File: src/rtl/mem_arb_pkg.sv
// Shared types for the two-port memory arbiter.
// State encoding, port index type and address-width helper.
package mem_arb_pkg;

  typedef enum logic [1:0] {
    IDLE,
    ISSUE,
    WAIT,
    DONE
  } state_e;

  typedef logic port_idx_t;

  localparam int TO_MIN = 2;

  function automatic int calc_aw(input int r, input int c);
    return $clog2(r * c);
  endfunction

endpackage

File: src/rtl/mem_port_arbiter_rr_pick2.sv
// Two-way round-robin pick: a lone requester wins,
// a tie goes to the port that was not served last.
module rr_pick2
  import mem_arb_pkg::*;
(
  input  logic      req0,
  input  logic      req1,
  input  port_idx_t lp,
  output logic      gnt_vld,
  output port_idx_t gnt_idx
);

  // winner selection
  always_comb begin
    gnt_vld = req0 | req1;
    gnt_idx = (req0 && req1) ? ~lp : req1;
  end

endmodule

File: src/rtl/mem_port_arbiter.sv
// Round-robin sequencer of two single-word ports onto one master.
// Optional read timeout: define MEM_ARB_TIMEOUT_EN.
module mem_port_arbiter
  import mem_arb_pkg::*;
#(
  parameter int R      = 4,
  parameter int C      = 4,
  parameter int N      = 4,
  parameter int TO_CYC = 16,
  localparam int AW    = calc_aw(R, C)
)(
  input  logic          clk,
  input  logic          rst,
  input  logic          req0,
  input  logic          rw0,
  input  logic [AW-1:0] addr0,
  input  logic [N-1:0]  wdata0,
  input  logic          req1,
  input  logic          rw1,
  input  logic [AW-1:0] addr1,
  input  logic [N-1:0]  wdata1,
  output logic          ready0,
  output logic [N-1:0]  rdata0,
  output logic          err0,
  output logic          ready1,
  output logic [N-1:0]  rdata1,
  output logic          err1,
  output logic          m_cs,
  output logic          m_req,
  output logic          m_rw,
  output logic [AW-1:0] m_addr,
  output logic [N-1:0]  m_wdata,
  input  logic          m_valid,
  input  logic [N-1:0]  m_rdata
);

  if (TO_CYC < TO_MIN) begin : g_bad_to
    $error("TO_CYC must be >= 2");
  end

  state_e          state_q, state_d;
  port_idx_t       lp_q, lp_d;
  port_idx_t       win_q, win_d;
  logic            m_cs_q, m_cs_d;
  logic            m_req_q, m_req_d;
  logic            m_rw_q, m_rw_d;
  logic [AW-1:0]   m_addr_q, m_addr_d;
  logic [N-1:0]    m_wdata_q, m_wdata_d;
  logic            rdy0_q, rdy0_d;
  logic            rdy1_q, rdy1_d;
  logic [N-1:0]    rd0_q, rd0_d;
  logic [N-1:0]    rd1_q, rd1_d;
  logic            er0_q, er0_d;
  logic            er1_q, er1_d;

  logic            gnt_vld;
  port_idx_t       gnt_idx;
  logic            tmo;
  logic            fin;
  logic            fin_err;
  logic [N-1:0]    fin_data;

  rr_pick2 u_pick (
    .req0    (req0),
    .req1    (req1),
    .lp      (lp_q),
    .gnt_vld (gnt_vld),
    .gnt_idx (gnt_idx)
  );

`ifdef MEM_ARB_TIMEOUT_EN
  localparam int CW = $clog2(TO_CYC + 1);
  logic [CW-1:0] cnt_q, cnt_d;

  // count WAIT cycles without valid; zero outside WAIT
  always_comb begin
    cnt_d = '0;
    if (state_q == WAIT && !m_valid)
      cnt_d = cnt_q + 1'b1;
  end

  // timeout counter register
  always_ff @(posedge clk or posedge rst) begin
    if (rst) cnt_q <= '0;
    else     cnt_q <= cnt_d;
  end

  assign tmo = (cnt_q == CW'(TO_CYC - 1));
`else
  assign tmo = 1'b0;
`endif

  // next state, command latch and registered outputs
  always_comb begin
    state_d   = state_q;
    lp_d      = lp_q;
    win_d     = win_q;
    m_cs_d    = 1'b0;
    m_req_d   = 1'b0;
    m_rw_d    = m_rw_q;
    m_addr_d  = m_addr_q;
    m_wdata_d = m_wdata_q;
    fin       = 1'b0;
    fin_err   = 1'b0;
    fin_data  = '0;
    unique case (state_q)
      IDLE: begin
        if (gnt_vld) begin
          win_d     = gnt_idx;
          m_rw_d    = gnt_idx ? rw1 : rw0;
          m_addr_d  = gnt_idx ? addr1 : addr0;
          m_wdata_d = gnt_idx ? wdata1 : wdata0;
          m_cs_d    = 1'b1;
          m_req_d   = 1'b1;
          state_d   = ISSUE;
        end
      end
      ISSUE: begin
        if (m_rw_q) begin
          m_cs_d  = 1'b1;
          state_d = WAIT;
        end else begin
          fin     = 1'b1;
          state_d = DONE;
        end
      end
      WAIT: begin
        if (m_valid) begin
          fin      = 1'b1;
          fin_data = m_rdata;
          state_d  = DONE;
        end else if (tmo) begin
          fin      = 1'b1;
          fin_err  = 1'b1;
          state_d  = DONE;
        end else begin
          m_cs_d   = 1'b1;
        end
      end
      DONE: begin
        lp_d    = win_q;
        state_d = IDLE;
      end
      default: state_d = IDLE;
    endcase
    rdy0_d = fin && !win_q;
    rdy1_d = fin && win_q;
    rd0_d  = rdy0_d ? fin_data : '0;
    rd1_d  = rdy1_d ? fin_data : '0;
    er0_d  = rdy0_d && fin_err;
    er1_d  = rdy1_d && fin_err;
  end

  // state and output registers
  always_ff @(posedge clk or posedge rst) begin
    if (rst) begin
      state_q   <= IDLE;
      lp_q      <= 1'b1;
      win_q     <= 1'b0;
      m_cs_q    <= 1'b0;
      m_req_q   <= 1'b0;
      m_rw_q    <= 1'b0;
      m_addr_q  <= '0;
      m_wdata_q <= '0;
      rdy0_q    <= 1'b0;
      rdy1_q    <= 1'b0;
      rd0_q     <= '0;
      rd1_q     <= '0;
      er0_q     <= 1'b0;
      er1_q     <= 1'b0;
    end else begin
      state_q   <= state_d;
      lp_q      <= lp_d;
      win_q     <= win_d;
      m_cs_q    <= m_cs_d;
      m_req_q   <= m_req_d;
      m_rw_q    <= m_rw_d;
      m_addr_q  <= m_addr_d;
      m_wdata_q <= m_wdata_d;
      rdy0_q    <= rdy0_d;
      rdy1_q    <= rdy1_d;
      rd0_q     <= rd0_d;
      rd1_q     <= rd1_d;
      er0_q     <= er0_d;
      er1_q     <= er1_d;
    end
  end

  assign ready0  = rdy0_q;
  assign ready1  = rdy1_q;
  assign rdata0  = rd0_q;
  assign rdata1  = rd1_q;
  assign err0    = er0_q;
  assign err1    = er1_q;
  assign m_cs    = m_cs_q;
  assign m_req   = m_req_q;
  assign m_rw    = m_rw_q;
  assign m_addr  = m_addr_q;
  assign m_wdata = m_wdata_q;

endmodule

File: config.mk
export PLATFORM = asap7
export DESIGN_NAME = mem_port_arbiter
export DESIGN_NICKNAME = d
export VERILOG_FILES = /design/src/rtl/mem_arb_pkg.sv /design/src/rtl/mem_port_arbiter_rr_pick2.sv /design/src/rtl/mem_port_arbiter.sv
export SDC_FILE = /design/constraint.sdc
export NUM_CORES = 1
export LEC_CHECK = 0
export ABC_AREA = 1
export ABC_CLOCK_PERIOD_IN_PS = 540
export BUFFER_PORTS_ARGS = -buffer_cell BUFx4_ASAP7_75t_R
export CAP_MARGIN = 10
export CORE_MARGIN = 1
export CORE_UTILIZATION = 35
export CORNER = TC
export DETAILED_ROUTE_END_ITERATION = 7
export PLACE_DENSITY = 0.57
export SYNTH_ARGS = -nofsm -noshare
export SYNTH_HDL_FRONTEND = slang
export SYNTH_SLANG_ARGS = --single-unit
File: constraint.sdc
# times in ps, capacitances in fF
create_clock -name clk -period 540 [get_ports clk]
set_input_delay 54 -clock clk [delete_from_list [all_inputs] [get_ports clk]]
set_output_delay 54 -clock clk [all_outputs]
set_load 5 [all_outputs]
=== Yosys cells after proc, flatten, opt, wreduce, memory -nomap -nowiden ===
Cells that the tools add are included.

* $add $sub $neg: 0
* $mul: 0
* Div/mod/pow operators: 0
* $lt $le $gt $ge: 0
* Equal/unequal tests: 5
* Shifts and indexed selects: 0
* Muxes and demuxes: 20
* Bitwise operators: 2
* Reductions and logical operators: 7

{| class="wikitable"
|+ Operators with widths
! operator !! number
|-
| 4-bit two-way mux || 6
|-
| 1-bit two-way mux || 9
|-
| 2-bit case mux with 4 select lines || 1
|-
| 2-bit equality test (second input constant) || 2
|-
| 2-bit two-way mux || 2
|-
| 2-bit inequality test (second input constant) || 2
|-
| 2-bit AND reduction || 2
|-
| 1-bit logical AND || 3
|-
| 1-bit case mux with 3 select lines || 1
|-
| 2-bit by 1-bit equality test with 1-bit output (second input constant) || 1
|-
| 2-bit zero test || 1
|-
| 1-bit case mux with 2 select lines || 1
|-
| 1-bit zero test || 1
|-
| 1-bit inverter || 1
|-
| 1-bit OR || 1
|}

* Flip-flop bits (word level): 25
* Latch bits: 0
* Memory bits (writable): 0
* ROM bits: 0
* Input port bits: 27
* Output and inout bits: 23
* Logic and storage cells: 46
* Memories: 0

=== Longest topological paths before layout ===
Gate-level depths: netlist of the first run.

* Depth in word-level cells: 4
* Mapped depth: 5
* Depth with buffers taken out: 5

=== Modules after synthesis ===
From an unflattened synthesis of the first run, not the netlist that was laid out.

* Cells, all modules: 155
* Area total of the unflattened synthesis: 21.433 µm²

{| class="wikitable"
|+ By module, submodules not included
! module !! times used !! cells an instance !! area an instance (µm²) !! sequential area each (µm²)
|-
| mem_port_arbiter || 1 || 152 || 21.170 || 9.477
|-
| rr_pick2 || 1 || 3 || 0.262 || 0.000
|}

=== Least setup slack after synthesis of the first run ===
OpenSTA, ideal clock, no wires.

* Kind: register -> register
* Start: reg state_q[0]
* End: reg m_rw_q (netlist: m_rw)
* Library setup time: 23.8 ps
* Arrival time: 175.6 ps
* Data required time: 516.2 ps
* Slack: 340.6 ps
* Cell stages (with the launch flop): 6
* Buffers on the path: 0
* Period minus slack after synthesis: 199.4 ps
* Path through: DFFASRHQNx1 NAND2x2 NOR2x2 INVx3 NAND2x1 OAI21x1

* Word-level cells in the longest chain between the ends: 2

{| class="wikitable"
|+ RTL lines
! what !! RTL line !! RTL
|-
| start, declared || mem_port_arbiter.sv:41 || <nowiki>state_e state_q, state_d;</nowiki>
|-
| start signal, assigned || mem_port_arbiter.sv:172 || <nowiki>state_q <= state_d;</nowiki>
|-
| 2-bit zero test || mem_port_arbiter.sv:106 || <nowiki>unique case (state_q)</nowiki>
|-
| 2-bit AND reduction (no line) || -- ||
|-
| end signal, assigned || mem_port_arbiter.sv:177 || <nowiki>m_rw_q <= m_rw_d;</nowiki>
|-
| end, declared || mem_port_arbiter.sv:46 || <nowiki>logic m_rw_q, m_rw_d;</nowiki>
|}

No other way between the ends.
A chain may end at the register's enable or synchronous reset.

=== Final worst setup path of the first run ===
* Start: reg state_q[0]
* End: reg m_wdata_q[3] (netlist: m_wdata[3])

* Word-level cells in the longest chain between the ends: 2

{| class="wikitable"
|+ RTL lines
! what !! RTL line !! RTL
|-
| 2-bit zero test || mem_port_arbiter.sv:106 ||
|-
| 2-bit AND reduction (no line) || -- ||
|-
| end signal, assigned || mem_port_arbiter.sv:179 || <nowiki>m_wdata_q <= m_wdata_d;</nowiki>
|-
| end, declared || mem_port_arbiter.sv:48 || <nowiki>logic [N-1:0] m_wdata_q, m_wdata_d;</nowiki>
|}

No other way between the ends.

==> impl_results.md, run 1 <==
* Status: completed
* Worst relative slew slack at 30.98%
* Post-DP HPWL at 284.1 um
* Setup Skew at 4.723 ps
* Clock slew at reported path FFs at 43 ps
* Setup violations, final at 0
* Port bufs at 47
* Pwr/cell area at 10280 nW/um^2
* P&R area growth vs syn at 40.11%
* Vias per cell at 4.865
* Final slew viol count at 0
* Post-Route WL at 344 um
* CTS tree: built
* Syn avg cell area at 0.1411 um^2
* Synth Warn # at 1
* DRC errors left at 0
* GR Util M3 at 9.971%
* Crit path capture type: flop
* Nets@finish at 227
* Initial Util at 36.10%
* Sw Pwr at 0.1153 mW
* Switch share at 44.33%
* DR WL/cell at 1.371 um
* GR Layer Usage M4 at 2.107%
* I/O pin count at 50
* HP Class: input port to flop
* Vias in the first global route at 1274
* Int Pwr at 0.1448 mW
* Clock Power Share at 11.7%
* Hold-fix buffers, CTS at 0
* Largest net degree at the start of global routing at 26
* Cell chain of the critical path: NAND2x2, NOR2x2, INVx3, NAND2x1, OAI21x1
* CP required at 572 ps
* Max rail drop VDD at 1.494 mV
* Drt initial violations at 3
* Commonest non-fill, non-tap cell in the layout: BUFx4
* Synth Register Bits at 25
* Most frequent cells in the layout: 47 x BUFx4, 29 x INVx1, 25 x DFFASRHQNx1, 25 x TIEHIx1, 19 x OAI21x1
* Cts bufs inserted at 3
* Drt first pass iters at 2
* Setup Buffers After CTS at 0
* Combinational power share at 54.3%
* P_leak at 16.94 nW
* Die H at 9.184 um
* Max Freq at 4016 MHz
* Worst path slowest cell: DFFASRHQNx1
* Ant diodes at 0
* Actual slew at the worst max-slew pin at 220.9 ps
* Vias post-DR at 1221
* Worst Path Arrival at 281 ps
* Antenna-violating nets left at 0
* Die Footprint at 84.35 um^2
* MaxCap Viol Count at 0
* Gr usage total at 5.365%
* Max Root-Sink Buffers at 2
* GRT Max-Usage Layer: M2
* Share of layout cells above drive strength 1 at 29.15%
* First-pass GRT wire length at 579 um
* Htree depth at 1
* Core region area at 50.04 um^2
* CTS sink count at 25
* Synthesized cell area at 18.07 um^2
* M2 usage at 11.59%
* Synth Instances at 128
* Max incr delay on CP at 92 ps
* Hold slack at 19.25 ps
* Critical Path Fanout Max at 12
* Seq/Total Area, Yosys at 52.46%
* Setup TNS at 0 ps
* Final min period at 249.0 ps
* Routability congestion estimate from global placement at 0.4847
* Worst-Skew Late Latency at 51 ps
* Total power at 0.2601 mW
* Util after Layout at 50.58%
* FP Rows at 26
* Endpoints failing hold at 0
* Unrepaired setup endpoints after global routing: no
* Flop pwr share at 34.1%
* Crit Path Category: flop to flop
* Worst setup SP type: flop
* Root Buffer: BUFx2
* Period utilization at 46.12%
* Chip width at 9.184 um
* Remaining global-route overflow at 0
* Post-synth cell types at 20
* Post-cts sizing count at 0
-- final timing paths --
| kind | startpoint | to | slack, ps | cells after the start |
|---|---|---|---|---|
| hold / removal | m_rdata[2] | rdata1[2]$_DFF_PP0_ | 19 | 2 |
| min in group asynchronous | rst | m_addr[0]$_DFFE_PP0P_ | 59 | 2 |
| setup / recovery | state_q[0]$_DFFE_PP0P_ | m_wdata[3]$_DFFE_PP0P_ | 291 | 5 |
| max in group asynchronous | rst | lp_q$_DFFE_PP1P_ | 393 | 2 |
| setup reg to reg | state_q[0]$_DFFE_PP0P_ | m_wdata[3]$_DFFE_PP0P_ | 291 | 5 |
| hold reg to reg | m_addr[1]$_DFFE_PP0P_ | m_addr[1]$_DFFE_PP0P_ | 71 | 3 |
-- power by group through the flow --
stage	combinational, mW	sequential [mW]	clock, mW
6_report	0.141	0.0887	0.0303
4_1_cts	0.143	0.0890	0.0308
2_1_floorplan	0.107	0.0891	0
3_5_place_dp	0.143	0.0909	0
3_3_place_gp	0.142	0.0904	0
5_1_grt	0.149	0.0899	0.0321
-- registers in the layout, indices dropped and copies added, names as in the netlist --
signal / count
m_cs: 1
m_rw: 1
ready1: 1
rdata1: 4
rdata0: 4
ready0: 1
state_q: 2
m_req: 1
m_wdata: 4
win_q: 1
m_addr: 4
lp_q: 1
-- area by class of cell --
class | instances | area (um^2)
fillers | 268 | 24.73
flip-flops and latches | 25 | 9.477
multi-input cells | 65 | 6.517
repair buffers | 47 | 4.797
well taps | 52 | 1.516
inverters | 31 | 1.400
tie cells | 27 | 1.181
clock buffers | 4 | 0.4228
-- metrics by stage --
step	setup WS, ps	cells	cell area [um^2]
detailed placement	292.1	247	24.89
finish	291.0	251	25.31
global placement	294.6	247	24.89
floorplan	340.6	153	19.16
CTS	289.4	251	25.31
global route	280.6	251	25.31
-- cell families after synthesis --
logic type,Yosys count,share of synthesized area [%]
AOI/OAI and AO/OA,26,16.55
buffers and inverters,36,10.98
DFF,25,52.46
other,2,0.4843
and+or+nand+nor,39,19.53
-- critical path, delay by kind of cell, from the launching register on --
kind                   cells  cell delay, ps
flip-flops                 1              92
AND/OR/NAND/NOR            3              88
buffers and inverters      1              38
AO/OA/AOI/OAI              1              10
-- synthesized netlist by cell type --
library cell	instances	area [um^2]
INVx1	29	1.268
DFFASRHQNx1	25	9.477
OAI21x1	19	2.216
NOR2x1	15	1.312
AND3x1	11	0.9623
NAND2x1	10	0.8748
OA21x2	3	0.3062
AO21x1	2	0.1750
BUFx2	2	0.1458
BUFx3	2	0.1750
AOI211x1	1	0.1750
AOI21x1	1	0.1166
BUFx12f	1	0.2624
INVx2	1	0.05832
INVx3	1	0.07290
NAND2x2	1	0.1458
NOR2x2	1	0.1458
OR3x1	1	0.08748
TIEHIx1	1	0.04374
TIELOx1	1	0.04374
-- metal layers --
layer	part of all wire, %	up-vias	wire length (um)
M4	7.3	25	25
M2	39	626	134
M1	-	499	-
M6	0	0	0
M5	6.4	0	22
M3	47	71	161
M7	0	-	0
Power figures use the tool's default switching activity.
==> run 2, diff against run 1 <==
- ABC_CLOCK_PERIOD_IN_PS: 540 -> 200
- PLACE_DENSITY: 0.57 -> 0.59
- clock period: 540 -> 200 ps (I/O delays scaled with it)
==> impl_results.md, run 2 (synthesis results as in run 1) <==
* Status: completed (unchanged)
* CTS tree: built (unchanged)
* Worst relative slew slack at 77.95% (was 30.98%)
* HP Class: input port to flop (unchanged)
* Vias in the first global route at 1440 (was 1274)
* DR WL/cell at 1.284 um (was 1.371 um)
* Clock slew at reported path FFs at 43 ps (about the same)
* Root Buffer: BUFx2 (unchanged)
* Vias per cell at 4.940 (was 4.865)
* Endpoints failing hold at 0 (unchanged)
* Largest net degree at the start of global routing at 23 (was 26)
* Unrepaired setup endpoints after global routing: yes (was no)
* Post-Place Cells at 254 (was 247)
* Chip width at 9.184 um (unchanged)
* DRT M2 WL at 130 um (was 134 um)
* Post-DP HPWL at 283.1 um (was 284.1 um)
* FILL cells at 257 (was 268)
* Final slew viol count at 0 (unchanged)
* Final min period at 198.6 ps (was 249.0 ps)
* Routability congestion estimate from global placement at 0.4959 (was 0.4847)
* Post-Route WL at 366 um (was 344 um)
* Core region area at 50.04 um^2 (unchanged)
* Actual slew at the worst max-slew pin at 70.57 ps (was 220.9 ps)
* Remaining global-route overflow at 0 (unchanged)
* DRC errors left at 0 (unchanged)
* Worst-Skew Late Latency at 50 ps (was 51 ps)
* Commonest non-fill, non-tap cell in the layout: BUFx4 (unchanged)
* Htree depth at 1 (unchanged)
* Drt first pass iters at 2 (unchanged)
* Share of layout cells above drive strength 1 at 40.34% (was 29.15%)
* Die Footprint at 84.35 um^2 (unchanged)
* Ant diodes at 0 (unchanged)
* Max Root-Sink Buffers at 2 (unchanged)
* Hold slack at 2.549 ps (was 19.25 ps)
* CTS sink count at 25 (unchanged)
* Worst setup SP type: flop (unchanged)
* P_leak at 20.37 nW (was 16.94 nW)
* Max Freq at 5036 MHz (was 4016 MHz)
* Port bufs at 47 (unchanged)
* Setup Skew at 4.650 ps (was 4.723 ps)
* CP required at 233 ps (was 572 ps)
* Vias post-DR at 1408 (was 1221)
* Max rail drop VDD at 4.614 mV (was 1.494 mV)
* Setup violations, final at 0 (unchanged)
* Most frequent cells in the layout: 47 x BUFx4, 28 x INVx1, 27 x BUFx2, 25 x DFFASRHQNx1, 25 x TIEHIx1 (was 47 x BUFx4, 29 x INVx1, 25 x DFFASRHQNx1, 25 x TIEHIx1, 19 x OAI21x1)
* MaxCap Viol Count at 0 (unchanged)
* Crit path capture type: flop (unchanged)
* Die H at 9.184 um (unchanged)
* Drt initial violations at 9 (was 3)
* DR top layer: M5 (unchanged)
* Crit Path Category: flop to flop (unchanged)
* Finished Cell Area at 28.21 um^2 (was 25.31 um^2)
* Non-Filler Instances at 285 (was 251)
* Area after DPL at 25.62 um^2 (was 24.89 um^2)
* Place WS at 0.01024 ps (was 292.1 ps)
* P&R area growth vs syn at 56.17% (was 40.11%)
* WL M4 at 25 um (unchanged)
* Final WS setup at 1.437 ps (was 291.0 ps)
* Antenna-violating nets left at 0 (unchanged)
* FP Rows at 26 (unchanged)
* Nets@finish at 261 (was 227)
* Critical Path Fanout Max at 10 (was 12)
* Period utilization at 99.28% (was 46.12%)
* First-pass GRT wire length at 623 um (was 579 um)
* Worst Path Arrival at 232 ps (was 281 ps)
* Routed wl M3 at 180 um (was 161 um)
* I/O pin count at 50 (unchanged)
* Initial Util at 36.10% (unchanged)
* Pwr/cell area at 26760 nW/um^2 (was 10280 nW/um^2)
* Gr usage total at 5.626% (was 5.365%)
* Cts bufs inserted at 3 (unchanged)
==> run 2: metrics by stage <==
| step | util [%] | power (mW) | TNS, ps |
|---|---|---|---|
| floorplan | - | 0.5305 | 0 |
| global placement | 51.19 | 0.6501 | 0 |
| detailed placement | 51.19 | 0.6525 | 0 |
| CTS | 55.91 | 0.7482 | 0 |
| global route | 56.38 | 0.7831 | -26.59 |
| finish | 56.38 | 0.7550 | 0 |
==> run 2: worst paths after layout <==
path | start | end | slack, ps | depth (start not counted)
worst max-delay path | state_q[1]$_DFFE_PP0P_ | m_wdata[1]$_DFFE_PP0P_ | 1 | 5
worst min-delay path | m_rdata[3] | rdata0[3]$_DFF_PP0_ | 3 | 3
worst max register to register | state_q[1]$_DFFE_PP0P_ | m_wdata[1]$_DFFE_PP0P_ | 1 | 5
worst min register to register | m_addr[1]$_DFFE_PP0P_ | m_addr[1]$_DFFE_PP0P_ | 70 | 3
max in group asynchronous | rst | lp_q$_DFFE_PP1P_ | 105 | 5
min in group asynchronous | rst | m_req$_DFF_PP0_ | 6 | 4
==> run 2: per-layer routing <==
| layer | up-vias | GRT usage, % |
|---|---|---|
| M1 | 567 | - |
| M2 | 736 | 11.14 |
| M7 | - | 0 |
| M4 | 30 | 1.437 |
| M5 | 0 | 3.453 |
| M6 | 0 | 0 |
| M3 | 75 | 11.48 |
==> run 2: worst max-delay path: stages (launching register included) <==
cell	delay [ps]
DFFASRHQNx1	87
NAND2x2	24
NOR2x2	22
INVx4	22
NAND2x1	15
OAI21x1	10
==> run 2: area by class of cell <==
type / instances / area [um^2] / area share (%)
Tie cell: 27 / 1.181 / 4.186
Clock buffer: 4 / 0.4228 / 1.499
Tap cell: 52 / 1.516 / 5.375
Timing Repair Buffer: 81 / 7.655 / 27.13
Sequential cell: 25 / 9.477 / 33.59
Multi-Input combinational cell: 65 / 6.532 / 23.15
Inverter: 31 / 1.429 / 5.065
==> run 2: what timing repair did <==
action                                 CTS  global route
endpoints found under the hold margin   20             0
pin swaps                                0             1
hold buffers                            24             0
gates resized for setup                  1             3
setup endpoints to repair               16            10
setup buffers                            2             1
==> run 2: where the power goes <==
group,switching [mW],internal (mW)
combinational,0.248,0.190
clock,0.0446,0.0365
sequential,0.0307,0.205
total,0.324,0.431
==> run 3, diff against run 2 <==
- CORE_MARGIN: 1 -> not set
- REMOVE_ABC_BUFFERS: not set -> 1
==> impl_results.md, run 3 (synthesis results as in run 1) <==
* Max Freq at 5133 MHz (was 5036 MHz)
* Critical Path Fanout Max at 10 (unchanged)
* Finished Cell Area at 28.27 um^2 (was 28.21 um^2)
* Port bufs at 47 (unchanged)
* Max Root-Sink Buffers at 2 (unchanged)
* Period utilization at 97.41% (was 99.28%)
* CTS sink count at 25 (unchanged)
* Worst path slowest cell: DFFASRHQNx1 (unchanged)
* Hold slack at -0.07715 ps (was 2.549 ps)
* Routability congestion estimate from global placement at 0.5058 (was 0.4959)
* GR Util M3 at 11.63% (was 11.48%)
* DR WL/cell at 1.232 um (was 1.284 um)
* First-pass GRT wire length at 609 um (was 623 um)
* Max incr delay on CP at 83 ps (was 87 ps)
* Setup Skew at 4.795 ps (was 4.650 ps)
* Core region area at 50.04 um^2 (unchanged)
* Die H at 9.184 um (unchanged)
* Largest net degree at the start of global routing at 14 (was 23)
* M2 usage at 10.58% (was 11.14%)
* Drt initial violations at 19 (was 9)
* Root Buffer: BUFx2 (unchanged)
* HP Class: input port to asynchronous set/reset pin (was input port to flop)
* DRC errors left at 0 (unchanged)
* Share of layout cells above drive strength 1 at 41.35% (was 40.34%)
* CTS tree: built (unchanged)
* Vias per cell at 4.581 (was 4.940)
* Remaining global-route overflow at 0 (unchanged)
* MaxCap Viol Count at 0 (unchanged)
* Nets@finish at 265 (was 261)
* Worst setup SP type: flop (unchanged)
* FILL cells at 291 (was 257)
* Final min period at 194.8 ps (was 198.6 ps)
* Crit Path Category: flop to flop (unchanged)
* Flop2flop setup slack at 5 ps (was 1 ps)
* Endpoints failing hold at 1 (was 0)
* P&R area growth vs syn at 56.49% (was 56.17%)
* FP Rows at 26 (unchanged)
* Violated checks: hold timing
* Gr usage total at 5.517% (was 5.626%)
* Status: finished with violations (was completed)
* Cts bufs inserted at 3 (unchanged)
* Area of the multi-input gates at 6.532 um^2 (unchanged)
* Chip width at 9.184 um (unchanged)
* Total power at 0.7392 mW (was 0.7550 mW)
* Htree depth at 1 (unchanged)
* Area after DPL at 25.82 um^2 (was 25.62 um^2)
* Final slew viol count at 0 (unchanged)
* Clock slew at reported path FFs at 41 ps (was 43 ps)
* I/O pin count at 50 (unchanged)
* Max rail drop VDD at 5.204 mV (was 4.614 mV)
* Drt first pass iters at 3 (was 2)
* Cell chain of the critical path: NAND2x2, NOR2x2, INVx4, NAND2x1, OAI21x1 (unchanged)
* Crit path capture type: flop (unchanged)
* GRT Max-Usage Layer: M3 (unchanged)
* Actual slew at the worst max-slew pin at 69.23 ps (was 70.57 ps)
* Register Area at 9.477 um^2 (unchanged)
* Setup violations, final at 0 (unchanged)
* Vias post-DR at 1324 (was 1408)
* Most frequent cells in the layout: 47 x BUFx4, 28 x INVx1, 27 x BUFx2, 25 x DFFASRHQNx1, 25 x TIEHIx1 (unchanged)
* Commonest non-fill, non-tap cell in the layout: BUFx4 (unchanged)
* Vias in the first global route at 1415 (was 1440)
* Pwr/cell area at 26150 nW/um^2 (was 26760 nW/um^2)
* Worst-Skew Late Latency at 49 ps (was 50 ps)
* GR Layer Usage M4 at 2.682% (was 1.437%)
* Post-DP HPWL at 293 um (was 283.1 um)
* Post-Route WL at 356 um (was 366 um)
* Die Footprint at 84.35 um^2 (unchanged)
* Worst Path Arrival at 227 ps (was 232 ps)
* Ant diodes at 0 (unchanged)
* Initial Util at 36.10% (unchanged)
* Worst relative slew slack at 78.37% (was 77.95%)
* Unrepaired setup endpoints after global routing: yes (unchanged)
* P_leak at 20.19 nW (was 20.37 nW)
* CP required at 232 ps (was 233 ps)
* Antenna-violating nets left at 0 (unchanged)
run 3: cell count changes in the layout (fill, tap and decap cells not counted), sizes merged:
cell and delta:
BUF +4
run 3: per-stage QoR:
| stage | hold slack (ps) | setup WS [ps] | cells | utilization, % | TNS (ps) |
|---|---|---|---|---|---|
| floorplan | 23.04 | -28.29 | 148 | - | -275.6 |
| global placement | 44.27 | 3.096 | 257 | 51.60 | 0 |
| detailed placement | 45.30 | 0.2727 | 257 | 51.60 | 0 |
| CTS | 0.4087 | 1.969 | 288 | 56.26 | 0 |
| global route | 0.4410 | -2.052 | 289 | 56.50 | -7.312 |
| finish | -0.07715 | 5.180 | 289 | 56.50 | 0 |
run 3: routing by layer:
layer | routed length [um] | vias to the layer above
M1 | - | 575
M2 | 121 | 666
M3 | 186 | 69
M4 | 37 | 14
M5 | 11 | 0
M6 | 0 | 0
M7 | 0 | -
run 3: layout make-up:
| class | count | area share [%] |
|---|---|---|
| tie cells | 27 | 4.177 |
| multi-input cells | 65 | 23.10 |
| inverters | 31 | 5.054 |
| well taps | 52 | 5.364 |
| flip-flops and latches | 25 | 33.52 |
| repair buffers | 85 | 27.75 |
| clock buffers | 4 | 1.031 |
run 3: timing repair:
item                                    CTS  global route
pin swaps                                 1             1
gates resized for setup                   1             3
hold buffers                             23             0
endpoints found under the setup margin   12            10
gates cloned                              0             1
hold endpoints to repair                 23             0
setup buffers                             4             0
run 3: where the power goes:
| part | internal (mW) | leakage (nW) | switching, mW |
|---|---|---|---|
| sequential | 0.205 | 4.03 | 0.0314 |
| combinational | 0.193 | 15.9 | 0.247 |
| clock | 0.0205 | 0.273 | 0.0425 |
run 3: critical path, delay by kind of cell, from the launching register on:
kind	cells	cell delay [ps]
flops	1	83
compound gates	1	9
simple gates	3	62
buf+inv	1	21
run 3: final timing paths:
check,depth (start not counted),endpoint,start
setup reg to reg,5,m_addr[1]$_DFFE_PP0P_,state_q[1]$_DFFE_PP0P_
setup / recovery,5,m_addr[1]$_DFFE_PP0P_,state_q[1]$_DFFE_PP0P_
max in group asynchronous,4,lp_q$_DFFE_PP1P_,rst
min in group clk,3,rdata0[3]$_DFF_PP0_,m_rdata[3]
hold / removal,3,m_addr[0]$_DFFE_PP0P_,rst
hold reg to reg,3,m_addr[3]$_DFFE_PP0P_,m_addr[3]$_DFFE_PP0P_
